===== config.mk =====
export PLATFORM = asap7
export DESIGN_NAME = clk_step_ctrl_flat
export DESIGN_NICKNAME = d
export VERILOG_FILES = /design/src/rtl/clk_step_pkg.sv /design/src/rtl/clk_step_ctrl_if.sv /design/src/rtl/clk_step_ctrl_btn_debounce.sv /design/src/rtl/clk_step_ctrl.sv /design/src/flat_wrapper.sv
export SDC_FILE = /design/constraint.sdc
export NUM_CORES = 1
export LEC_CHECK = 0
export ABC_AREA = 1
export BUFFER_PORTS_ARGS = -buffer_cell BUFx4_ASAP7_75t_R
export CAP_MARGIN = 30
export CORE_ASPECT_RATIO = 1.75
export CORE_MARGIN = 2.5
export CORE_UTILIZATION = 65
export CORNER = BC
export DETAILED_ROUTE_END_ITERATION = 8
export PLACE_DENSITY = 0.95
export SLEW_MARGIN = 20
export SYNTH_ARGS = -nofsm -noshare
export SYNTH_HDL_FRONTEND = slang
export SYNTH_SLANG_ARGS = --single-unit

===== constraint.sdc =====
# times in ps, capacitances in fF
create_clock -name clk -period 800 [get_ports clk]
set_input_delay 160 -clock clk [delete_from_list [all_inputs] [get_ports clk]]
set_output_delay 160 -clock clk [all_outputs]
set_load 0.5 [all_outputs]

===== src/rtl/clk_step_pkg.sv =====
// Shared types for the pipeline clock-enable controller.
package clk_step_pkg;

    typedef enum logic [1:0] {
        MODE_HALT = 2'b00,
        MODE_STEP = 2'b01,
        MODE_RUN  = 2'b10,
        MODE_FAST = 2'b11
    } mode_e;

    typedef enum logic [2:0] {
        ST_IDLE,
        ST_STEP,
        ST_RUN,
        ST_FAST,
        ST_BREAK
    } state_e;

    localparam int SYNC_DEPTH = 2;

    function automatic state_e mode_to_state(mode_e m);
        state_e s;
        case (m)
            MODE_STEP: s = ST_STEP;
            MODE_RUN:  s = ST_RUN;
            MODE_FAST: s = ST_FAST;
            default:   s = ST_IDLE;
        endcase
        return s;
    endfunction

endpackage


===== src/rtl/clk_step_ctrl_if.sv =====
// Control/status bundle between the clock-enable controller and its user.
interface clk_step_ctrl_if #(parameter int CNT_W = 26);
    import clk_step_pkg::*;

    mode_e             mode;
    logic              btn_step;
    logic [CNT_W-1:0]  rate_div;
    logic              halt_req;
    logic              cpu_en;
    logic              running;
    logic              in_break;
    logic [31:0]       step_count;

    modport master (
        output mode, btn_step, rate_div, halt_req,
        input  cpu_en, running, in_break, step_count
    );

    modport slave (
        input  mode, btn_step, rate_div, halt_req,
        output cpu_en, running, in_break, step_count
    );

endinterface


===== src/rtl/clk_step_ctrl_btn_debounce.sv =====
// Push-button synchronizer, debouncer and registered rising-edge detector.
module btn_debounce
    import clk_step_pkg::*;
#(
    parameter int DEBOUNCE_CYCLES = 16
) (
    input  logic clk,
    input  logic reset,
    input  logic btn_in,
    output logic level_out,
    output logic rise_pulse
);

    localparam int CW = $clog2(DEBOUNCE_CYCLES + 1);
    localparam logic [CW-1:0] CNT_LAST = CW'(DEBOUNCE_CYCLES - 1);

    logic [SYNC_DEPTH-1:0] sync_q;
    logic [CW-1:0]         cnt_q, cnt_d;
    logic                  level_q, level_d;
    logic                  level_prev_q;
    logic                  rise_q;

    // Counts consecutive samples that disagree with the accepted level.
    always_comb begin
        cnt_d   = '0;
        level_d = level_q;
        if (sync_q[SYNC_DEPTH-1] != level_q) begin
            if (cnt_q == CNT_LAST) begin
                level_d = ~level_q;
            end else begin
                cnt_d = cnt_q + CW'(1);
            end
        end
    end

    always_ff @(posedge clk or posedge reset) begin
        if (reset) begin
            sync_q       <= '0;
            cnt_q        <= '0;
            level_q      <= 1'b0;
            level_prev_q <= 1'b0;
            rise_q       <= 1'b0;
        end else begin
            sync_q       <= {sync_q[SYNC_DEPTH-2:0], btn_in};
            cnt_q        <= cnt_d;
            level_q      <= level_d;
            level_prev_q <= level_q;
            rise_q       <= level_q & ~level_prev_q;
        end
    end

    assign level_out  = level_q;
    assign rise_pulse = rise_q;

endmodule


===== src/rtl/clk_step_ctrl.sv =====
// Single-domain clock-enable generator for the 3-stage pipeline.
//   state    | meaning
//   ST_IDLE  | halted, no enables
//   ST_STEP  | one enable per debounced button press
//   ST_RUN   | one enable every rate_div cycles
//   ST_FAST  | enable every cycle
//   ST_BREAK | frozen by halt_req; button still single-steps; leave via mode 00
module clk_step_ctrl
    import clk_step_pkg::*;
#(
    parameter int CNT_W           = 26,
    parameter int DEBOUNCE_CYCLES = 16
) (
    input  logic            clk,
    input  logic            reset,
    clk_step_ctrl_if.slave  bus
);

    state_e            state_q, state_d;
    logic [CNT_W-1:0]  rcnt_q, rcnt_d;
    logic [CNT_W-1:0]  rate_q, rate_d;
    logic              cpu_en_q, cpu_en_d;
    logic [31:0]       step_count_q, step_count_d;
    logic              btn_rise;
    logic              btn_level;
    logic              step_pulse;
    logic              run_tc;

    btn_debounce #(
        .DEBOUNCE_CYCLES (DEBOUNCE_CYCLES)
    ) u_btn_debounce (
        .clk        (clk),
        .reset      (reset),
        .btn_in     (bus.btn_step),
        .level_out  (btn_level),
        .rise_pulse (btn_rise)
    );

    assign step_pulse = btn_rise & btn_level;

    // Periods of 0 and 1 both mean "every cycle".
    assign run_tc = (rate_q <= CNT_W'(1)) || (rcnt_q >= (rate_q - CNT_W'(1)));

    always_comb begin
        state_d  = state_q;
        cpu_en_d = 1'b0;
        rcnt_d   = '0;
        rate_d   = rate_q;
        case (state_q)
            ST_BREAK: begin
                if (bus.mode == MODE_HALT) begin
                    state_d = ST_IDLE;
                end else begin
                    cpu_en_d = step_pulse;
                end
            end
            default: begin
                state_d = mode_to_state(bus.mode);
                if (bus.halt_req && (state_q != ST_IDLE)) begin
                    state_d = ST_BREAK;
                end else if (state_d == state_q) begin
                    // Pulses only while staying put: a mode change drops any pending enable.
                    case (state_q)
                        ST_STEP: cpu_en_d = step_pulse;
                        ST_FAST: cpu_en_d = 1'b1;
                        ST_RUN: begin
                            if (run_tc) begin
                                cpu_en_d = 1'b1;
                                rate_d   = bus.rate_div;
                            end else begin
                                rcnt_d = rcnt_q + CNT_W'(1);
                            end
                        end
                        default: cpu_en_d = 1'b0;
                    endcase
                end else if (state_d == ST_RUN) begin
                    rate_d = bus.rate_div;
                end
            end
        endcase
    end

    assign step_count_d = step_count_q + {31'b0, cpu_en_d};

    always_ff @(posedge clk or posedge reset) begin
        if (reset) begin
            state_q      <= ST_IDLE;
            rcnt_q       <= '0;
            rate_q       <= '0;
            cpu_en_q     <= 1'b0;
            step_count_q <= '0;
        end else begin
            state_q      <= state_d;
            rcnt_q       <= rcnt_d;
            rate_q       <= rate_d;
            cpu_en_q     <= cpu_en_d;
            step_count_q <= step_count_d;
        end
    end

    assign bus.cpu_en     = cpu_en_q;
    assign bus.running    = (state_q == ST_RUN) || (state_q == ST_FAST);
    assign bus.in_break   = (state_q == ST_BREAK);
    assign bus.step_count = step_count_q;

endmodule


===== src/flat_wrapper.sv =====
// flat-port wrapper written by rule: the top's interface ports become plain ports
module clk_step_ctrl_flat import clk_step_pkg::*;
#(
    parameter int CNT_W           = 26,
    parameter int DEBOUNCE_CYCLES = 16
)
  (clk, reset, bus_mode, bus_btn_step, bus_rate_div, bus_halt_req, bus_cpu_en, bus_running, bus_in_break, bus_step_count);
  clk_step_ctrl_if #(.CNT_W(CNT_W)) bus_i ();
  input  logic clk;
  input  logic reset;
  input wire logic [$bits(bus_i.mode)-1:0] bus_mode;
  input wire logic [$bits(bus_i.btn_step)-1:0] bus_btn_step;
  input wire logic [$bits(bus_i.rate_div)-1:0] bus_rate_div;
  input wire logic [$bits(bus_i.halt_req)-1:0] bus_halt_req;
  output wire logic [$bits(bus_i.cpu_en)-1:0] bus_cpu_en;
  output wire logic [$bits(bus_i.running)-1:0] bus_running;
  output wire logic [$bits(bus_i.in_break)-1:0] bus_in_break;
  output wire logic [$bits(bus_i.step_count)-1:0] bus_step_count;
  assign bus_i.mode = bus_mode;
  assign bus_i.btn_step = bus_btn_step;
  assign bus_i.rate_div = bus_rate_div;
  assign bus_i.halt_req = bus_halt_req;
  assign bus_cpu_en = bus_i.cpu_en;
  assign bus_running = bus_i.running;
  assign bus_in_break = bus_i.in_break;
  assign bus_step_count = bus_i.step_count;
  clk_step_ctrl #(.CNT_W(CNT_W), .DEBOUNCE_CYCLES(DEBOUNCE_CYCLES)) u_core (.clk(clk), .reset(reset), .bus(bus_i));
endmodule

===== asap7_excerpts/config.mk =====
# Some lines of asap7/config.mk
# The design's config.mk overrides what is set with ?=.
export DONT_USE_CELLS          = *x1p*_ASAP7* *xp*_ASAP7*
export DONT_USE_CELLS          += SDF* ICG*
export IO_PLACER_H             ?= M4
export IO_PLACER_V             ?= M5
export MIN_ROUTING_LAYER       ?= M2
export MIN_CLK_ROUTING_LAYER   ?= M4
export MAX_ROUTING_LAYER       ?= M7

===== asap7_excerpts/tech.lef =====
# Some lines of asap7/lef/asap7_tech_1x_201209.lef
LAYER M1
  TYPE ROUTING ;
  DIRECTION VERTICAL ;
  PITCH 0.036 ;
  WIDTH 0.018 ;
END M1
LAYER M2
  TYPE ROUTING ;
  DIRECTION HORIZONTAL ;
  WIDTH 0.018 ;
  PITCH 0.045 0.036 ;
END M2
LAYER M3
  TYPE ROUTING ;
  DIRECTION VERTICAL ;
  PITCH 0.036 ;
  WIDTH 0.018 ;
END M3
LAYER M4
  TYPE ROUTING ;
  DIRECTION HORIZONTAL ;
  PITCH 0.048 ;
  WIDTH 0.024 ;
END M4
LAYER M5
  TYPE ROUTING ;
  DIRECTION VERTICAL ;
  PITCH 0.048 ;
  WIDTH 0.024 ;
END M5
LAYER M6
  TYPE ROUTING ;
  DIRECTION HORIZONTAL ;
  PITCH 0.064 ;
  WIDTH 0.032 ;
END M6
LAYER M7
  TYPE ROUTING ;
  DIRECTION VERTICAL ;
  PITCH 0.064 ;
  WIDTH 0.032 ;
  TYPE ROUTING ;
  DIRECTION VERTICAL ;
END M7
# Some lines of asap7/lef/asap7sc7p5t_28_R_1x_220121a.lef
SITE asap7sc7p5t
  CLASS CORE ;
  SIZE 0.054 BY 0.270 ;
END asap7sc7p5t

===== asap7_excerpts/setRC.tcl =====
# Some lines of asap7/setRC.tcl
# kohm/um and fF/um, for estimates until the routed wires are extracted.
set_layer_rc -layer M2 -resistance 4.62311E-02 -capacitance 1.84542E-01
set_layer_rc -layer M3 -resistance 3.63251E-02 -capacitance 1.53955E-01
set_layer_rc -layer M4 -resistance 2.03083E-02 -capacitance 1.89434E-01
set_layer_rc -layer M5 -resistance 1.93005E-02 -capacitance 1.71593E-01
set_layer_rc -layer M6 -resistance 1.18619E-02 -capacitance 1.76146E-01
set_layer_rc -layer M7 -resistance 1.25311E-02 -capacitance 1.47030E-01
set_wire_rc -signal -resistance 3.23151E-02 -capacitance 1.73323E-01
set_wire_rc -clock -resistance 5.13971E-02 -capacitance 1.44549E-01

===== asap7_excerpts/cells.lib =====
/* Excerpt of the cell library that the flow read, with its values unchanged. It holds, for a
   selection of cell families, the type with the most instances after synthesis of the first run. It
   also covers part of the worst setup path after layout of the first run. Delay tables are given
   for some arcs of that path, cut to the rows and columns near its slews and loads. Where several
   tables fit an arc's edges, the slowest sets its delay; tables that set no delay on this path are
   left out. Units and nominal conditions, the same in each file, are given once. Other cells,
   attributes and tables are omitted. */
/* asap7/lib/NLDM/asap7sc7p5t_AO_RVT_FF_nldm_211120.lib.gz */
library (asap7sc7p5t_AO_RVT_FF_nldm_211120) {
  delay_model : table_lookup;
  capacitive_load_unit (1,ff);
  leakage_power_unit : "1pW";
  time_unit : "1ps";
  voltage_unit : "1V";
  nom_temperature : 0;
  nom_voltage : 0.77;
  operating_conditions (PVT_0P77V_0C) {
    process : 1;
    temperature : 0;
    voltage : 0.77;
  }
  lu_table_template (delay_template_7x7_x1) {
    variable_1 : input_net_transition;
    variable_2 : total_output_net_capacitance;
  }
  cell (AOI21x1_ASAP7_75t_R) {
    area : 0.11664;
    pin (Y) {
      direction : output;
      function : "(!A1 * !B) + (!A2 * !B)";
      timing () {
        related_pin : "A2";
        timing_sense : negative_unate;
        timing_type : combinational;
        cell_fall (delay_template_7x7_x1) {
          index_1 ("10, 20, 40");
          index_2 ("0.36, 0.72, 1.44, 2.88");
          values ( \
            "6.09042, 6.92913, 8.51255, 11.4528", \
            "7.27869, 8.257, 10.0469, 13.3079", \
            "8.80713, 10.0276, 12.2812, 16.0728" \
          );
        }
      }
    }
    pin (A1) {
      direction : input;
      capacitance : 1.23979;
    }
    pin (A2) {
      direction : input;
      capacitance : 1.08977;
    }
    pin (B) {
      direction : input;
      capacitance : 1.24162;
    }
  }
}
/* asap7/lib/NLDM/asap7sc7p5t_INVBUF_RVT_FF_nldm_220122.lib.gz */
library (asap7sc7p5t_INVBUF_RVT_FF_nldm_211120) {
  cell (INVx1_ASAP7_75t_R) {
    area : 0.04374;
    leakage_power () {
      value : 32.6162;
    }
    pin (Y) {
      direction : output;
      function : "!A";
    }
    pin (A) {
      direction : input;
      capacitance : 0.683716;
    }
  }
}
/* asap7/lib/NLDM/asap7sc7p5t_OA_RVT_FF_nldm_211120.lib.gz */
library (asap7sc7p5t_OA_RVT_FF_nldm_211120) {
  lu_table_template (delay_template_7x7_x1) {
    variable_1 : input_net_transition;
    variable_2 : total_output_net_capacitance;
  }
  cell (OAI21x1_ASAP7_75t_R) {
    area : 0.11664;
    pin (Y) {
      direction : output;
      function : "(!A1 * !A2) + (!B)";
      timing () {
        related_pin : "A2";
        timing_sense : negative_unate;
        timing_type : combinational;
        cell_rise (delay_template_7x7_x1) {
          index_1 ("10, 20");
          index_2 ("11.52, 23.04");
          values ( \
            "36.3768, 65.5727", \
            "38.8103, 68.0325" \
          );
        }
      }
    }
    pin (A1) {
      direction : input;
      capacitance : 1.23921;
    }
    pin (A2) {
      direction : input;
      capacitance : 1.07892;
    }
    pin (B) {
      direction : input;
      capacitance : 1.37889;
    }
  }
}
/* asap7/lib/NLDM/asap7sc7p5t_SIMPLE_RVT_FF_nldm_211120.lib.gz */
library (asap7sc7p5t_SIMPLE_RVT_FF_nldm_250407) {
  lu_table_template (delay_template_7x7) {
    variable_1 : input_net_transition;
    variable_2 : total_output_net_capacitance;
  }
  cell (AND2x2_ASAP7_75t_R) {
    area : 0.08748;
    pin (Y) {
      direction : output;
      function : "(A * B)";
      timing () {
        related_pin : "A";
        timing_sense : positive_unate;
        timing_type : combinational;
        cell_fall (delay_template_7x7) {
          index_1 ("40, 80");
          index_2 ("1.44, 2.88");
          values ( \
            "25.0816, 27.4386", \
            "32.54, 35.0937" \
          );
        }
      }
    }
    pin (A) {
      direction : input;
      capacitance : 0.565527;
    }
    pin (B) {
      direction : input;
      capacitance : 0.577011;
    }
  }
  cell (AND3x1_ASAP7_75t_R) {
    area : 0.08748;
    cell_leakage_power : 64.4823;
    leakage_power () {
      value : 64.4823;
    }
    pin (Y) {
      direction : output;
      function : "(A * B * C)";
    }
    pin (A) {
      direction : input;
      capacitance : 0.653322;
    }
    pin (B) {
      direction : input;
      capacitance : 0.612447;
    }
    pin (C) {
      direction : input;
      capacitance : 0.645417;
    }
  }
  cell (NAND2x1_ASAP7_75t_R) {
    area : 0.08748;
    cell_leakage_power : 73.0228;
    leakage_power () {
      value : 73.0228;
    }
    pin (Y) {
      direction : output;
      function : "(!A) + (!B)";
    }
    pin (A) {
      direction : input;
      capacitance : 1.07898;
    }
    pin (B) {
      direction : input;
      capacitance : 1.08055;
    }
  }
  cell (NAND2x2_ASAP7_75t_R) {
    area : 0.1458;
    pin (Y) {
      direction : output;
      function : "(!A) + (!B)";
      timing () {
        related_pin : "B";
        timing_sense : negative_unate;
        timing_type : combinational;
        cell_rise (delay_template_7x7) {
          index_1 ("40, 80");
          index_2 ("2.88, 5.76, 11.52");
          values ( \
            "17.103, 22.9483, 32.1045", \
            "23.1983, 30.8732, 42.9056" \
          );
        }
      }
    }
    pin (A) {
      direction : input;
      capacitance : 2.09909;
    }
    pin (B) {
      direction : input;
      capacitance : 2.22176;
    }
  }
  cell (NOR2x1_ASAP7_75t_R) {
    area : 0.08748;
    cell_leakage_power : 45.8729;
    leakage_power () {
      value : 45.8729;
    }
    pin (Y) {
      direction : output;
      function : "(!A * !B)";
    }
    pin (A) {
      direction : input;
      capacitance : 1.08944;
    }
    pin (B) {
      direction : input;
      capacitance : 1.10419;
    }
  }
  cell (NOR2x2_ASAP7_75t_R) {
    area : 0.1458;
    pin (Y) {
      direction : output;
      function : "(!A * !B)";
      timing () {
        related_pin : "A";
        timing_sense : negative_unate;
        timing_type : combinational;
        cell_fall (delay_template_7x7) {
          index_1 ("20, 40, 80");
          index_2 ("5.76, 11.52");
          values ( \
            "16.8879, 23.7455", \
            "21.8272, 29.9906", \
            "28.4557, 39.1611" \
          );
        }
      }
    }
    pin (A) {
      direction : input;
      capacitance : 2.10831;
    }
    pin (B) {
      direction : input;
      capacitance : 2.22658;
    }
  }
  cell (XNOR2x2_ASAP7_75t_R) {
    area : 0.16038;
    pin (Y) {
      direction : output;
      function : "(A * B) + (!A * !B)";
      timing () {
        related_pin : "B";
        timing_sense : negative_unate;
        timing_type : combinational;
        when : "!A";
        cell_fall (delay_template_7x7) {
          index_1 ("20, 40, 80");
          index_2 ("1.44, 2.88");
          values ( \
            "27.6704, 30.2613", \
            "30.3133, 32.8804", \
            "34.0129, 36.5606" \
          );
        }
      }
    }
    pin (A) {
      direction : input;
      capacitance : 1.08224;
    }
    pin (B) {
      direction : input;
      capacitance : 1.01434;
    }
  }
}
/* asap7/lib/NLDM/asap7sc7p5t_SEQ_RVT_FF_nldm_220123.lib */
library (asap7sc7p5t_SEQ_RVT_FF_nldm_220123) {
  lu_table_template (delay_template_7x7) {
    variable_1 : input_net_transition;
    variable_2 : total_output_net_capacitance;
  }
  cell (DFFASRHQNx1_ASAP7_75t_R) {
    area : 0.37908;
    leakage_power () {
      value : 190.671;
    }
    pin (QN) {
      direction : output;
      function : "IQN";
      timing () {
        related_pin : "CLK";
        timing_sense : non_unate;
        timing_type : rising_edge;
        cell_fall (delay_template_7x7) {
          index_1 ("20, 40");
          index_2 ("1.44, 2.88, 5.76");
          values ( \
            "44.7739, 51.0991, 60.73", \
            "48.9207, 55.2367, 64.8754" \
          );
        }
      }
    }
    pin (CLK) {
      direction : input;
      capacitance : 0.503152;
    }
    pin (D) {
      direction : input;
      capacitance : 0.623429;
    }
    pin (RESETN) {
      direction : input;
      capacitance : 0.802909;
    }
    pin (SETN) {
      direction : input;
      capacitance : 1.16446;
    }
    ff (IQN,IQNN) {
      clear : "!SETN";
      clocked_on : "CLK";
      next_state : "!D";
      preset : "!RESETN";
    }
  }
}

# After elaboration in Yosys (flattened, before gate mapping)

Index checks and enable logic that the tools add are counted.

Register bits: 98
Latch bits: 0
Bits in writable memories: 0
Memory bits (read-only): 0
Input port bits: 32
Output and inout bits: 35
Logic and storage cells: 66
Memories: 0

Add/sub/neg operators: 4
Multiply operators: 0
Div/mod/pow operators: 0
$lt $le $gt $ge: 2
Eq/ne operators: 14
Shift operators: 0
Multiplexer cells: 22
Bitwise operators: 6
Reductions and logical operators: 8

Operators by type and width:

| kind                                                             | number |
|---|---|
| 2-to-1 mux 26 bit                                                | 9 |
| adder 32 x 1 -> 32 bit                                           | 1 |
| adder 26 x 1 -> 26 bit (second input constant)                   | 1 |
| >= comparator 26 bit                                             | 1 |
| less-or-equal comparator 26 x 1 -> 1 bit (second input constant) | 1 |
| subtractor 26 x 1 -> 26 bit (second input constant)              | 1 |
| 2-to-1 mux 3 bit                                                 | 4 |
| 2-to-1 mux 5 bit                                                 | 2 |
| == test 3 x 2 -> 1 bit (second input constant)                   | 3 |
| one-hot mux 2 bit (3 select lines)                               | 1 |
| adder 5 x 1 -> 5 bit (second input constant)                     | 1 |
| == test 5 x 4 -> 1 bit (second input constant)                   | 1 |
| 2-to-1 mux 1 bit                                                 | 5 |
| AND reduction 5 bit                                              | 1 |
| == test 2 bit (second input constant)                            | 2 |
| != test 2 x 1 -> 1 bit (second input constant)                   | 2 |
| inverter 1 bit                                                   | 4 |
| == test 3 x 1 -> 1 bit (second input constant)                   | 1 |
| == test 3 bit                                                    | 1 |
| == test 3 bit (second input constant)                            | 1 |
| one-hot mux 1 bit (3 select lines)                               | 1 |
| nonzero test 3 bit                                               | 1 |
| AND 1 bit                                                        | 2 |
| == test 2 x 1 -> 1 bit (second input constant)                   | 1 |
| 7 further kinds                                                  | 8 |

# Depth between registers and ports, before layout

Gate-level depths: netlist of the first run.

Depth after elaboration: 9
Gate-level depth with buffers: 21
Gate-level depth less buffers: 19

# By module

From an unflattened synthesis of the first run, not the netlist that was laid out.

Cells, all modules: 752
Area, all modules: 97.496 µm²

Modules (own cells, without submodules):

| module        | times used | cells an instance | area each (µm²) | sequential area each (µm²) |
|---|---|---|---|---|
| clk_step_ctrl | 1          | 716               | 91.460          | 33.359 |
| btn_debounce  | 1          | 36                | 6.036           | 3.791 |

# Least setup slack after synthesis of the first run

OpenSTA, ideal clock, no wires.

Path kind: register to register
Start: register u_core.rate_q[1]
End: register u_core.step_count_q[17] (netlist: u_core.bus.step_count[17])
Library setup time: 14.7 ps
Data arrival time: 399.0 ps
Required time: 785.3 ps
Slack: 386.3 ps
Cell stages (with the launch flop): 19
Buffers on the path: 0
Period minus slack after synthesis: 413.7 ps
Cell sequence: DFFASRHQNx1 -> NAND2x2 -> NOR2x2 -> NAND2x2 -> NOR2x1 -> NAND2x1 -> XNOR2x2 -> NAND2x1 -> AOI21x1 -> NAND2x1 -> NOR2x1 -> NAND2x1 -> OAI21x1 -> OAI21x1 -> AOI21x1 -> OAI21x1 -> NOR3x2 -> AND2x2 -> XOR2x2

Word-level cells in the longest chain between the ends: 9
Elaborated cells between the ends (all ways): 10
Those cells by class: add/sub (2); order compare (2); mux (5); reduce/logical (1)

Ends and longest elaborated chain:

| element                              | line                | text |
|---|---|---|
| start: declaration                   | clk_step_ctrl.sv:21 | `logic [CNT_W-1:0] rate_q, rate_d;` |
| start signal: assignment             | clk_step_ctrl.sv:95 | `rate_q <= rate_d;` |
| subtractor 26 x 1 -> 26 bit          | clk_step_ctrl.sv:42 | `assign run_tc = (rate_q <= CNT_W'(1)) \|\| (rcnt_q >= (rate_q - CNT_W'(1)));` |
| >= comparator 26 bit                 | clk_step_ctrl.sv:42 |  |
| logical OR 1 bit *                   | clk_step_ctrl.sv:42 |  |
| 2-to-1 mux 1 bit *                   | clk_step_ctrl.sv:67 | `if (run_tc) begin` |
| one-hot mux 1 bit (3 select lines) * | clk_step_ctrl.sv:63 | `case (state_q)` |
| 2-to-1 mux 1 bit *                   | clk_step_ctrl.sv:61 | `end else if (state_d == state_q) begin` |
| 2-to-1 mux 1 bit *                   | clk_step_ctrl.sv:59 | `if (bus.halt_req && (state_q != ST_IDLE)) begin` |
| 2-to-1 mux 1 bit *                   | clk_step_ctrl.sv:49 | `case (state_q)` |
| adder 32 x 1 -> 32 bit *             | clk_step_ctrl.sv:83 | `assign step_count_d = step_count_q + {31'b0, cpu_en_d};` |
| named net u_core.step_count_d[17]    | clk_step_ctrl.sv:23 | `logic [31:0] step_count_q, step_count_d;` |
| end signal: assignment               | clk_step_ctrl.sv:97 | `step_count_q <= step_count_d;` |
| end: declaration                     | clk_step_ctrl.sv:23 |  |

Mark *: on every way through the listed nets, which the timed path passes. The rest lies on a longest branch.
A chain may end at the register's enable or synchronous reset.

# Final worst setup path of the first run

Same ends and word-level chain as after synthesis.

# Use of the excerpt's cells after synthesis of the first run

Instances and area:

| cell type        | number | area of all instances (µm²) |
|---|---|---|
| INVx1            | 125    | 5.468 |
| DFFASRHQNx1      | 98     | 37.150 |
| NAND2x1          | 95     | 8.311 |
| NOR2x1           | 80     | 6.998 |
| AND3x1           | 47     | 4.112 |
| OAI21x1          | 34     | 3.966 |
| AND2x2           | 28     | 2.449 |
| AOI21x1          | 21     | 2.449 |
| NAND2x2          | 9      | 1.312 |
| XNOR2x2          | 6      | 0.962 |
| NOR2x2           | 6      | 0.875 |
| other types (23) | 183    | 23.503 |
| total            | 732    | 97.555 |

# Slew, load and delay along the final worst setup path of the first run

With extracted wires. A load is pins plus wire; the timer also models wire resistance, so a delay can differ from the table's value at that load.

Path kind: register to register
Launch clock arrival: 49.5 ps

Arc by arc:

| cell type   | timing arc | edges      | input wire delay (ps) | slew at the input (ps) | load capacitance (fF) | cell delay (ps) |
|---|---|---|---|---|---|---|
| DFFASRHQNx1 | CLK->QN    | rise->fall | 0.0                   | 24.0                   | 5.29                  | 59.8 |
| NAND2x2     | B->Y       | fall->rise | 0.3                   | 40.0                   | 6.26                  | 23.5 |
| NOR2x2      | A->Y       | rise->fall | 0.6                   | 29.0                   | 7.01                  | 20.5 |
| NAND2x2     | A->Y       | fall->rise | 0.7                   | 26.3                   | 15.24                 | 33.1 |
| NOR2x1      | A->Y       | rise->fall | 0.6                   | 54.4                   | 2.43                  | 22.4 |
| NAND2x1     | B->Y       | fall->rise | 0.2                   | 26.0                   | 2.08                  | 16.2 |
| XNOR2x2     | B->Y       | rise->fall | 0.2                   | 25.8                   | 2.43                  | 30.1 |
| NAND2x1     | B->Y       | fall->rise | 0.1                   | 11.9                   | 1.88                  | 11.7 |
| AOI21x1     | A2->Y      | rise->fall | 0.1                   | 26.1                   | 1.14                  | 9.9 |
| NAND2x1     | B->Y       | fall->rise | 0.1                   | 12.3                   | 1.98                  | 12.1 |
| NOR2x1      | B->Y       | rise->fall | 0.1                   | 17.9                   | 1.40                  | 10.7 |
| NAND2x1     | A->Y       | fall->rise | 0.2                   | 13.2                   | 1.28                  | 12.0 |
| OAI21x1     | A1->Y      | rise->fall | 0.1                   | 13.8                   | 2.60                  | 11.2 |
| OAI21x1     | A1->Y      | fall->rise | 0.2                   | 17.5                   | 1.25                  | 12.6 |
| AOI21x1     | A2->Y      | rise->fall | 0.1                   | 15.3                   | 2.15                  | 10.8 |
| OAI21x1     | A2->Y      | fall->rise | 0.3                   | 15.1                   | 15.97                 | 48.5 |
| NOR3x2      | A->Y       | rise->fall | 0.6                   | 100.6                  | 9.09                  | 35.8 |
| AND2x2      | A->Y       | fall->fall | 0.9                   | 48.0                   | 1.07                  | 25.9 |
| XOR2x2      | A->Y       | fall->rise | 0.1                   | 7.6                    | 0.80                  | 23.1 |

Data arrival time: 484.8 ps
Required time: 837.9 ps
Slack: 353.1 ps

==> out/results.ini, run 1 <==
[critical_path]
cp.depth=18
cp_data_arrival_time_ps=485
critPathSlowestCell=DFFASRHQNx1
ff2ff_setup_slack_ps=353
critical_path.startpoint_type=flip-flop
worstSetupStartpoint=u_core.rate_q[1]$_DFFE_PP0P_
r2r-end=u_core.bus.step_count[17]$_DFF_PP0_
ff2ff_path_depth=18
critPathCaptureType=flip-flop
reg2reg_from=u_core.rate_q[1]$_DFFE_PP0P_
path_cells=NAND2x2, NOR2x2, NAND2x2, NOR2x1, NAND2x1, XNOR2x2, NAND2x1, AOI21x1, NAND2x1, NOR2x1, NAND2x1, OAI21x1, OAI21x1, AOI21x1, OAI21x1, NOR3x2, AND2x2, XOR2x2
cp_common_cell=NAND2x1
path_buf_inv=0
worstSetupEndpoint=u_core.bus.step_count[17]$_DFF_PP0_
worstSetupPathType=flip-flop to flip-flop
required_ps=838
crit_family=simple AND/OR/NAND/NOR gates
cpPeakStageDelay_ps=60
crit_fanout=10

[logic_synthesis]
avgSynthCellArea_um2=0.133
syn-cell-area_um2=97.6
synthXorXnorAreaFrac_pct=8.58
ys_seq_area_share_pct=38.1
synth_comb_area_leader=simple AND/OR/NAND/NOR gates
ys_seq_elements=98
synthDominantCellAreaShare_pct=38.1
synth_area_leaders=DFFASRHQNx1 (38%), NAND2x1 (8.5%), XOR2x2 (7.2%), NOR2x1 (7.2%), INVx1 (5.6%)
synthAdderAreaFrac_pct=0.404
synthDistinctLibCells=34
synthCells=732
yosysWarningCount=1
async_flop_share_pct=100
ys.flop_type=DFFASRHQNx1
synth_compound_area_share_pct=11.9
synthSimpleGateAreaFrac_pct=33.7
yosysTopAreaCell=DFFASRHQNx1

[timing]
fmax_mhz=2240
rsz0062_at_grt=no
fin_crit_ps=447
hold_viol_final=0
setup_ws_ps=353
max_slew_margin_pct=49.3
fin_tns_setup_ps=0
whs_ps=32.2
skew_ps=5.55
final_max_slew_viol_count=0
setup_viol=0
final.period_utilization_pct=55.9
tightest_slew_ps=162

[cts]
cts_resized=0
cts_buffer_depth=2
insertion_delay_ps=52
cts_tree=done
postCtsSetupBuffers=0
cts_sinks=98
cts_root_buf=BUFx4
postCtsHoldBufs=0
h-tree-depth=3
numCtsBuffers=9
clk_pin_slew_ps=25

[pwr]
p_clk_share_pct=20.4
seq_power_share_pct=36.4
p_sw_share_pct=45.0
switchingPower_mw=0.263
power_density_nw_per_um2=5150
combPwrFrac_pct=43.3
ir_drop_mv=1.80
internal_power_mw=0.321
power_mw=0.584
leakagePower_nw=61.3

[cells_and_area]
final_cell_mix=INVx1 (124), DFFASRHQNx1 (98), TIEHIx1 (98), NAND2x1 (95), NOR2x1 (80)
final_common_cell=INVx1
area_delta_synth_final_pct=16.3
final_util_pct=77.6
stdcell_area_um2=113
num_antenna_cells=0
drive_above_1_share_pct=22.8
instances_no_fill=1011
nets=920

[global_routing]
grt_pass1_vias=6435
grt_max_degree=55
gr-total-overflow=0
track_usage_pct=7.74
grt_pass1_wl_um=3090

[floorplanning]
start_util_pct=66.7
die_x_um=14.3
ios=67
die_y_um=21.2
rows=59
die_area_um2=302
core_um2=146

[routing]
wl_per_cell_um=1.91
drtIter0Drc=121
routed_wl_um=1930
dr.pass1.iters=4
m3_length_um=1110
vias=6438
ant_nets=0
drc=0
viasPerCell=6.37
wl_m4_um=194
m2_length_um=548

[placement]
port_buffers=66
gp_congestion=0.591
dp_hpwl_um=1550
dpl_cell_area_um2=111
pre_cts_ws_ps=360
placed_cells=995

[worst_hold_path]
hold_class=flip-flop to flip-flop
hold_depth=1

[job]
max-cap-violations=0

[outcome]
status=finished, final reports clean

## registers in the layout, summed over array words and instances, names as in the netlist
name,flops
u_core.u_btn_debounce.rise_pulse,1
u_core.rcnt_q,26
u_core.u_btn_debounce.cnt_q,5
u_core.u_btn_debounce.sync_q,2
u_core.bus.cpu_en,1
u_core.u_btn_debounce.level_out,1
u_core.state_q,3
u_core.u_btn_debounce.level_prev_q,1
u_core.bus.step_count,32
u_core.rate_q,26
## power by group through the flow
stage | registers, mW | clock network [mW] | logic, mW
4_1_cts | 0.212 | 0.119 | 0.252
3_5_place_dp | 0.216 | 0 | 0.250
3_3_place_gp | 0.215 | 0 | 0.246
5_1_grt | 0.214 | 0.125 | 0.263
6_report | 0.212 | 0.119 | 0.253
2_1_floorplan | 0.198 | 0 | 0.247
## metal layers
metal	part of all wire [%]	GRT usage [%]	vias up
M1	-	-	2501
M2	28	13.0	3536
M3	58	18.5	344
M4	10	3.22	57
M5	3.7	2.40	0
M6	0	0	0
M7	0	0	-
## cells by family after synthesis
logic type / Yosys count
AOI/OAI and AO/OA: 110
xor gates and xnor gates: 52
adders and majority gates: 3
buffers and inverters: 146
DFF: 98
other: 1
and+or+nand+nor: 322
## synthesized netlist by cell type (12+ instances only)
master and n:
INVx1 125, DFFASRHQNx1 98, NAND2x1 95, NOR2x1 80, AND3x1 47, XOR2x2 44, AO21x1 40, OAI21x1 34
AND2x2 28, NAND3x1 24, AOI21x1 21, BUFx2 16, OA21x2 12
## cell type report
cell class                      instances  area [um^2]
Multi-Input combinational cell        487         53.2
Inverter                              126         5.54
Timing Repair Buffer                   68         6.91
Sequential cell                        98         37.1
Tie cell                               98         4.29
Tap cell                              118         3.44
Clock inverter                          6         1.74
Fill cell                             671         32.8
Clock buffer                           10         1.15
## how the worst min path moves through the flow
stage / start / to / slack [ps]
after floorplan: u_core.u_btn_debounce.sync_q[0]$_DFF_PP0_ / u_core.u_btn_debounce.sync_q[1]$_DFF_PP0_ / 31
after global placement: u_core.u_btn_debounce.sync_q[0]$_DFF_PP0_ / u_core.u_btn_debounce.sync_q[1]$_DFF_PP0_ / 31
after detailed placement: u_core.u_btn_debounce.sync_q[0]$_DFF_PP0_ / u_core.u_btn_debounce.sync_q[1]$_DFF_PP0_ / 32
after CTS: u_core.u_btn_debounce.sync_q[0]$_DFF_PP0_ / u_core.u_btn_debounce.sync_q[1]$_DFF_PP0_ / 32
after global routing: u_core.u_btn_debounce.sync_q[0]$_DFF_PP0_ / u_core.u_btn_debounce.sync_q[1]$_DFF_PP0_ / 33
final: u_core.u_btn_debounce.sync_q[0]$_DFF_PP0_ / u_core.u_btn_debounce.sync_q[1]$_DFF_PP0_ / 32
Power figures use the tool's default switching activity.
==> run 2, diff against run 1 <==
--- a/config.mk
+++ b/config.mk
@@ -10,10 +10,10 @@
 export CAP_MARGIN = 30
 export CORE_ASPECT_RATIO = 1.75
 export CORE_MARGIN = 2.5
-export CORE_UTILIZATION = 65
+export CORE_UTILIZATION = 61
 export CORNER = BC
 export DETAILED_ROUTE_END_ITERATION = 8
-export PLACE_DENSITY = 0.95
+export PLACE_DENSITY = 0.91
 export SLEW_MARGIN = 20
 export SYNTH_ARGS = -nofsm -noshare
 export SYNTH_HDL_FRONTEND = slang
==> constraint.sdc (replaced) <==
# times in ps, capacitances in fF
create_clock -name clk -period 450 [get_ports clk]
set_input_delay 90 -clock clk [delete_from_list [all_inputs] [get_ports clk]]
set_output_delay 90 -clock clk [all_outputs]
set_load 0.5 [all_outputs]
==> out/results.ini, run 2 (same netlist as run 1, synthesis figures left out) <==
[outcome]
status=finished, final reports clean  ; unchanged

[routing]
vias=6418  ; was 6438
drtIter0Drc=138  ; was 121
dr.pass1.iters=4  ; unchanged
routed_wl_um=1830  ; was 1930 um
wl_per_cell_um=1.80  ; was 1.91 um
ant_nets=0  ; unchanged
viasPerCell=6.30  ; was 6.37
drc=0  ; unchanged

[floorplanning]
rows=61  ; was 59
die_y_um=21.7  ; was 21.2 um
ios=67  ; unchanged
core_um2=157  ; was 146 um^2
die_area_um2=316  ; was 302 um^2
start_util_pct=62.3  ; was 66.7%
die_x_um=14.6  ; was 14.3 um

[cells_and_area]
drive_above_1_share_pct=23.1  ; was 22.8%
final_cell_mix=INVx1 (124), DFFASRHQNx1 (98), TIEHIx1 (98), NAND2x1 (95), NOR2x1 (80)  ; unchanged
num_antenna_cells=0  ; unchanged
final_common_cell=INVx1  ; unchanged
nets=924  ; was 920
area_delta_synth_final_pct=16.2  ; was 16.3%
largest_reg_flops=32  ; unchanged
instances_no_fill=1018  ; was 1011

[timing]
setup_viol=0  ; unchanged
tightest_slew_ps=123  ; was 162 ps
fmax_mhz=2360  ; was 2240 MHz
fin_tns_setup_ps=0  ; unchanged
setup_ws_ps=25.9  ; was 353 ps
hold_viol_final=0  ; unchanged
final_max_slew_viol_count=0  ; unchanged
max_slew_margin_pct=61.5  ; was 49.3%
skew_ps=5.32  ; was 5.55 ps
rsz0062_at_grt=no  ; unchanged
fin_crit_ps=424  ; was 447 ps
final.period_utilization_pct=94.2  ; was 55.9%

[global_routing]
gr-total-overflow=0  ; unchanged
track_usage_pct=7.09  ; was 7.74%
grt_pass1_wl_um=2980  ; was 3090 um
grt_pass1_vias=6274  ; was 6435
grt_max_degree=63  ; was 55

[placement]
placed_cells=1003  ; was 995
pre_cts_ws_ps=35.3  ; was 360 ps
port_buffers=66  ; unchanged
dp_hpwl_um=1490  ; was 1550 um
gp_congestion=0.588  ; was 0.591

[pwr]
power_density_nw_per_um2=8950  ; was 5150 nW/um^2
leakagePower_nw=61.6  ; was 61.3 nW
switchingPower_mw=0.457  ; was 0.263 mW
ir_drop_mv=3.51  ; was 1.80 mV
seq_power_share_pct=36.3  ; was 36.4%
p_clk_share_pct=18.4  ; was 20.4%
internal_power_mw=0.558  ; was 0.321 mW
p_sw_share_pct=45.0  ; about the same
combPwrFrac_pct=45.3  ; was 43.3%

[cts]
clk_pin_slew_ps=25  ; about the same
insertion_delay_ps=51  ; was 52 ps
postCtsHoldBufs=0  ; unchanged
cts_root_buf=BUFx4  ; unchanged
h-tree-depth=3  ; unchanged
cts_sinks=98  ; unchanged
cts_tree=done  ; unchanged
numCtsBuffers=9  ; unchanged
cts_buffer_depth=2  ; unchanged
postCtsSetupBuffers=0  ; unchanged
cts_resized=0  ; unchanged

[critical_path]
reg2reg_from=u_core.rate_q[1]$_DFFE_PP0P_  ; unchanged
crit_fanout=10  ; unchanged
required_ps=488  ; was 838 ps
ff2ff_path_depth=19  ; was 18
worstSetupPathType=flip-flop to flip-flop  ; unchanged
cp_data_arrival_time_ps=462  ; was 485 ps
critPathCaptureType=flip-flop  ; unchanged
critical_path.startpoint_type=flip-flop  ; unchanged
r2r-end=u_core.bus.step_count[17]$_DFF_PP0_  ; unchanged
ff2ff_setup_slack_ps=26  ; was 353 ps

[worst_hold_path]
hold_depth=1  ; unchanged
hold_class=flip-flop to flip-flop  ; unchanged
whs_endpoint=u_core.u_btn_debounce.sync_q[1]$_DFF_PP0_  ; unchanged
min_from=u_core.u_btn_debounce.sync_q[0]$_DFF_PP0_  ; unchanged

[job]
max-cap-violations=0  ; unchanged

[run 2: worst max path at each step]
stage	start	slack [ps]	endpoint	depth (start not counted)
CTS	u_core.rate_q[1]$_DFFE_PP0P_	29	u_core.bus.step_count[17]$_DFF_PP0_	19
detailed placement	u_core.rate_q[1]$_DFFE_PP0P_	35	u_core.bus.step_count[17]$_DFF_PP0_	19
global placement	u_core.rate_q[1]$_DFFE_PP0P_	41	u_core.bus.step_count[17]$_DFF_PP0_	19
floorplan	u_core.rate_q[1]$_DFFE_PP0P_	36	u_core.bus.step_count[17]$_DFF_PP0_	18
finish	u_core.rate_q[1]$_DFFE_PP0P_	26	u_core.bus.step_count[17]$_DFF_PP0_	19
global route	u_core.rate_q[1]$_DFFE_PP0P_	11	u_core.bus.step_count[17]$_DFF_PP0_	19
[run 2: final cells by class]
type | count | area, um^2
clock buffers | 9 | 0.919
clock inverters | 6 | 1.31
well taps | 122 | 3.56
repair buffers | 72 | 7.38
multi-input cells | 487 | 53.2
inverters | 126 | 5.54
fillers | 762 | 43.2
flip-flops and latches | 98 | 37.1
tie cells | 98 | 4.29
[run 2: critical path: stages, from the launching register on]
cell	delay, ps
DFFASRHQNx1	60
NAND2x2	23
NOR2x2	20
NAND2x2	32
NOR2x1	22
NAND2x1	16
XNOR2x2	30
NAND2x1	12
AOI21x1	10
NAND2x1	12
NOR2x1	10
NAND2x1	12
OAI21x1	11
OAI21x1	12
AOI21x1	10
OAI21x1	10
BUFx3	26
NOR3x2	25
AND2x2	25
XOR2x2	23
[run 2: per-stage QoR]
step                      power (mW)  area [um^2]  hold slack, ps  util (%)
after floorplan                0.792          102            30.8         -
after CTS                       1.02          113            32.1      72.4
after detailed placement       0.833          111            31.6      71.0
final                           1.01          113            31.7      72.4
after global placement         0.826          111            31.3      71.0
after global routing            1.05          113            32.9      72.4
[run 2: routing by layer]
layer	track usage, %	wire [um]
M2	12.7	558
M6	0	0
M5	1.46	40
M4	3.44	208
M3	16.4	1020
M7	0	0
[run 2: power by group through the flow]
| stage | clock network (mW) | registers, mW | logic (mW) |
|---|---|---|---|
| 2_1_floorplan | 0 | 0.352 | 0.439 |
| 3_3_place_gp | 0 | 0.374 | 0.452 |
| 3_5_place_dp | 0 | 0.376 | 0.457 |
| 4_1_cts | 0.189 | 0.368 | 0.460 |
| 5_1_grt | 0.198 | 0.372 | 0.480 |
| 6_report | 0.187 | 0.368 | 0.460 |
==> run 3, diff against run 2 <==
--- a/config.mk
+++ b/config.mk
@@ -5,15 +5,14 @@
 export SDC_FILE = /design/constraint.sdc
 export NUM_CORES = 1
 export LEC_CHECK = 0
-export ABC_AREA = 1
 export BUFFER_PORTS_ARGS = -buffer_cell BUFx4_ASAP7_75t_R
 export CAP_MARGIN = 30
 export CORE_ASPECT_RATIO = 1.75
 export CORE_MARGIN = 2.5
-export CORE_UTILIZATION = 61
+export CORE_UTILIZATION = 60
 export CORNER = BC
 export DETAILED_ROUTE_END_ITERATION = 8
-export PLACE_DENSITY = 0.91
+export PLACE_DENSITY = 0.9
 export SLEW_MARGIN = 20
 export SYNTH_ARGS = -nofsm -noshare
 export SYNTH_HDL_FRONTEND = slang
==> out/results.ini, run 3 <==
[outcome]
status=finished, final reports clean  ; unchanged

[routing]
routed_wl_um=1790  ; was 1830 um
ant_nets=0  ; unchanged
drc=0  ; unchanged
vias=6143  ; was 6418
wl_per_cell_um=1.99  ; was 1.80 um
drtIter0Drc=222  ; was 138
dr.pass1.iters=4  ; unchanged
viasPerCell=6.86  ; was 6.30

[worst_hold_path]
min_from=u_core.u_btn_debounce.sync_q[0]$_DFF_PP0_  ; unchanged
hold_class=flip-flop to flip-flop  ; unchanged

[cts]
cts_sinks=98  ; unchanged
postCtsSetupBuffers=0  ; unchanged
numCtsBuffers=9  ; unchanged
cts_tree=done  ; unchanged
clk_pin_slew_ps=24  ; was 25 ps
h-tree-depth=3  ; unchanged
postCtsHoldBufs=0  ; unchanged
cts_root_buf=BUFx4  ; unchanged
cts_buffer_depth=2  ; unchanged
cts_resized=0  ; unchanged
insertion_delay_ps=51  ; about the same

[cells_and_area]
nets=804  ; was 924
fill_cells=655  ; was 762
area_delta_synth_final_pct=17.7  ; was 16.2%
multi_input_area_um2=46.8  ; was 53.2 um^2
ff_latch_area_um2=37.1  ; unchanged
final_cell_mix=DFFASRHQNx1 (98), TIEHIx1 (98), BUFx4 (75), INVx1 (69), XNOR2x2 (65)  ; was INVx1 (124), DFFASRHQNx1 (98), TIEHIx1 (98), NAND2x1 (95), NOR2x1 (80)
largest_reg_flops=32  ; unchanged
num_antenna_cells=0  ; unchanged
drive_above_1_share_pct=35.3  ; was 23.1%
final_util_pct=72.0  ; was 72.4%

[logic_synthesis]
synthAdderAreaFrac_pct=0.293  ; was 0.404%
yosysTopAreaCell=DFFASRHQNx1  ; unchanged
syn-cell-area_um2=89.5  ; was 97.6 um^2
yosysWarningCount=1  ; unchanged
ys_seq_elements=98  ; unchanged
synthDistinctLibCells=39  ; was 34
synth_commonest_cells=DFFASRHQNx1 (98), INVx1 (70), XNOR2x2 (65), NAND2x1 (45), AND3x1 (42)  ; was INVx1 (125), DFFASRHQNx1 (98), NAND2x1 (95), NOR2x1 (80), AND3x1 (47)
synth_compound_area_share_pct=12.9  ; was 11.9%
synth.most_common_cell=DFFASRHQNx1  ; was INVx1
synthDominantCellAreaShare_pct=41.5  ; was 38.1%
synth_area_leaders=DFFASRHQNx1 (42%), XNOR2x2 (12%), NAND2x1 (4.4%), AND3x1 (4.1%), OA21x2 (4.0%)  ; was DFFASRHQNx1 (38%), NAND2x1 (8.5%), XOR2x2 (7.2%), NOR2x1 (7.2%), INVx1 (5.6%)
synthXorXnorAreaFrac_pct=14.5  ; was 8.58%
synth_comb_area_leader=simple AND/OR/NAND/NOR gates  ; unchanged
ys.flop_type=DFFASRHQNx1  ; unchanged
synthSimpleGateAreaFrac_pct=24.6  ; was 33.7%
synthCells=616  ; was 732
ys_seq_area_share_pct=41.5  ; was 38.1%
async_flop_share_pct=100  ; unchanged
avgSynthCellArea_um2=0.145  ; was 0.133 um^2

[critical_path]
reg2reg_from=u_core.rcnt_q[2]$_DFF_PP0_  ; was u_core.rate_q[1]$_DFFE_PP0P_
cpPeakStageDelay_ps=56  ; was 60 ps
path_cells=OR5x1, OR3x2, OR3x2, OR4x2, OR4x2, OR4x2, OR4x2, OR3x2, OR2x2, XOR2x2, AND2x4  ; was NAND2x2, NOR2x2, NAND2x2, NOR2x1, NAND2x1, XNOR2x2, NAND2x1, AOI21x1, NAND2x1, NOR2x1, NAND2x1, OAI21x1, OAI21x1, AOI21x1, OAI21x1, BUFx3, NOR3x2, AND2x2, XOR2x2
critical_path.startpoint_type=flip-flop  ; unchanged
cp_common_cell=OR4x2  ; was NAND2x1
cp_data_arrival_time_ps=471  ; was 462 ps
critPathCaptureType=flip-flop  ; unchanged
required_ps=488  ; about the same
crit_fanout=5  ; was 10
worstSetupPathType=flip-flop to flip-flop  ; unchanged
critPathSlowestCell=DFFASRHQNx1  ; unchanged
worstSetupStartpoint=u_core.rcnt_q[2]$_DFF_PP0_  ; was u_core.rate_q[1]$_DFFE_PP0P_

[placement]
gp_congestion=0.592  ; was 0.588
pre_cts_ws_ps=24.8  ; was 35.3 ps
port_buffers=66  ; unchanged
dp_hpwl_um=1410  ; was 1490 um

[floorplanning]
die_x_um=14.2  ; was 14.6 um
core_um2=146  ; was 157 um^2
die_area_um2=301  ; was 316 um^2
rows=59  ; was 61
die_y_um=21.2  ; was 21.7 um
start_util_pct=61.2  ; was 62.3%
ios=67  ; unchanged

[timing]
rsz0062_at_grt=no  ; unchanged
fmax_mhz=2310  ; was 2360 MHz
setup_viol=0  ; unchanged
final.period_utilization_pct=96.2  ; was 94.2%
fin_crit_ps=433  ; was 424 ps
final_max_slew_viol_count=0  ; unchanged
skew_ps=4.41  ; was 5.32 ps
setup_ws_ps=17.0  ; was 25.9 ps
max_slew_margin_pct=42.7  ; was 61.5%
hold_viol_final=0  ; unchanged
fin_tns_setup_ps=0  ; unchanged
tightest_slew_ps=184  ; was 123 ps

[pwr]
ir_drop_mv=3.06  ; was 3.51 mV
leakagePower_nw=57.1  ; was 61.6 nW
power_density_nw_per_um2=8340  ; was 8950 nW/um^2

[global_routing]
grt_max_degree=99  ; was 63
grt_pass1_vias=5984  ; was 6274
track_usage_pct=7.23  ; was 7.09%
grt_pass1_wl_um=2890  ; was 2980 um
gr-total-overflow=0  ; unchanged

[job]
max-cap-violations=0  ; unchanged

[run 3: cell types whose count changed after synthesis, sizes merged, moves of 26 or more]
cell / delta
INV: -56
NAND2: -59
XNOR2: +59
AO21: -26
OR3: +41
NOR2: -75
XOR2: -30
[run 3: path summary, 6_finish.rpt]
check | endpoint | slack [ps] | cells after the start
max | u_core.rcnt_q[24]$_DFF_PP0_ | 17 | 11
min | u_core.u_btn_debounce.sync_q[1]$_DFF_PP0_ | 32 | 1
max reg2reg | u_core.rcnt_q[24]$_DFF_PP0_ | 17 | 11
min reg2reg | u_core.u_btn_debounce.sync_q[1]$_DFF_PP0_ | 32 | 1
max in group asynchronous | u_core.rcnt_q[4]$_DFF_PP0_ | 329 | 3
min in group asynchronous | u_core.u_btn_debounce.sync_q[0]$_DFF_PP0_ | 59 | 3
[run 3: final cells by class]
type / instances / area share (%)
multi-input combinational: 414 / 44.4
sequential: 98 / 35.3
timing repair buffer: 81 / 7.81
tie: 98 / 4.07
tap: 118 / 3.27
inverter: 70 / 2.92
clock inverter: 6 / 1.23
clock buffer: 10 / 1.04
[run 3: critical path: cells and delay by family (launching register included)]
kind,cells,cell delay [ps]
flip-flops,1,56
XOR/XNOR,1,26
AND/OR/NAND/NOR,10,334
[run 3: metal layers]
layer	wire length (um)	vias to the layer above	GRT usage [%]
M1	-	2318	-
M2	485	3353	12.5
M3	1010	412	16.5
M4	240	60	3.87
M5	53	0	2.04
M6	0	0	0
M7	0	-	0
[run 3: logic make-up (layout without fill, tap and decap cells)]
logic type | after synthesis | count (layout)
simple gates | 230 | 230
flops | 98 | 98
compound gates | 101 | 101
xor+xnor | 81 | 81
fa+ha+maj | 2 | 2
buf+inv | 103 | 167
other cells | 1 | 98
[run 3: report_power, final]
part / internal (mW) / switching, mW
combinational: 0.188 / 0.128
sequential: 0.295 / 0.0678
clock: 0.0711 / 0.128
[run 3: through the flow]
stage	cells	area, um^2	total power [mW]	hold WS, ps
global route	895	105	0.904	34.4
detailed placement	879	103	0.684	32.4
CTS	895	105	0.877	32.9
floorplan	713	93.7	0.635	30.8
finish	895	105	0.878	32.0
global placement	879	103	0.677	31.1
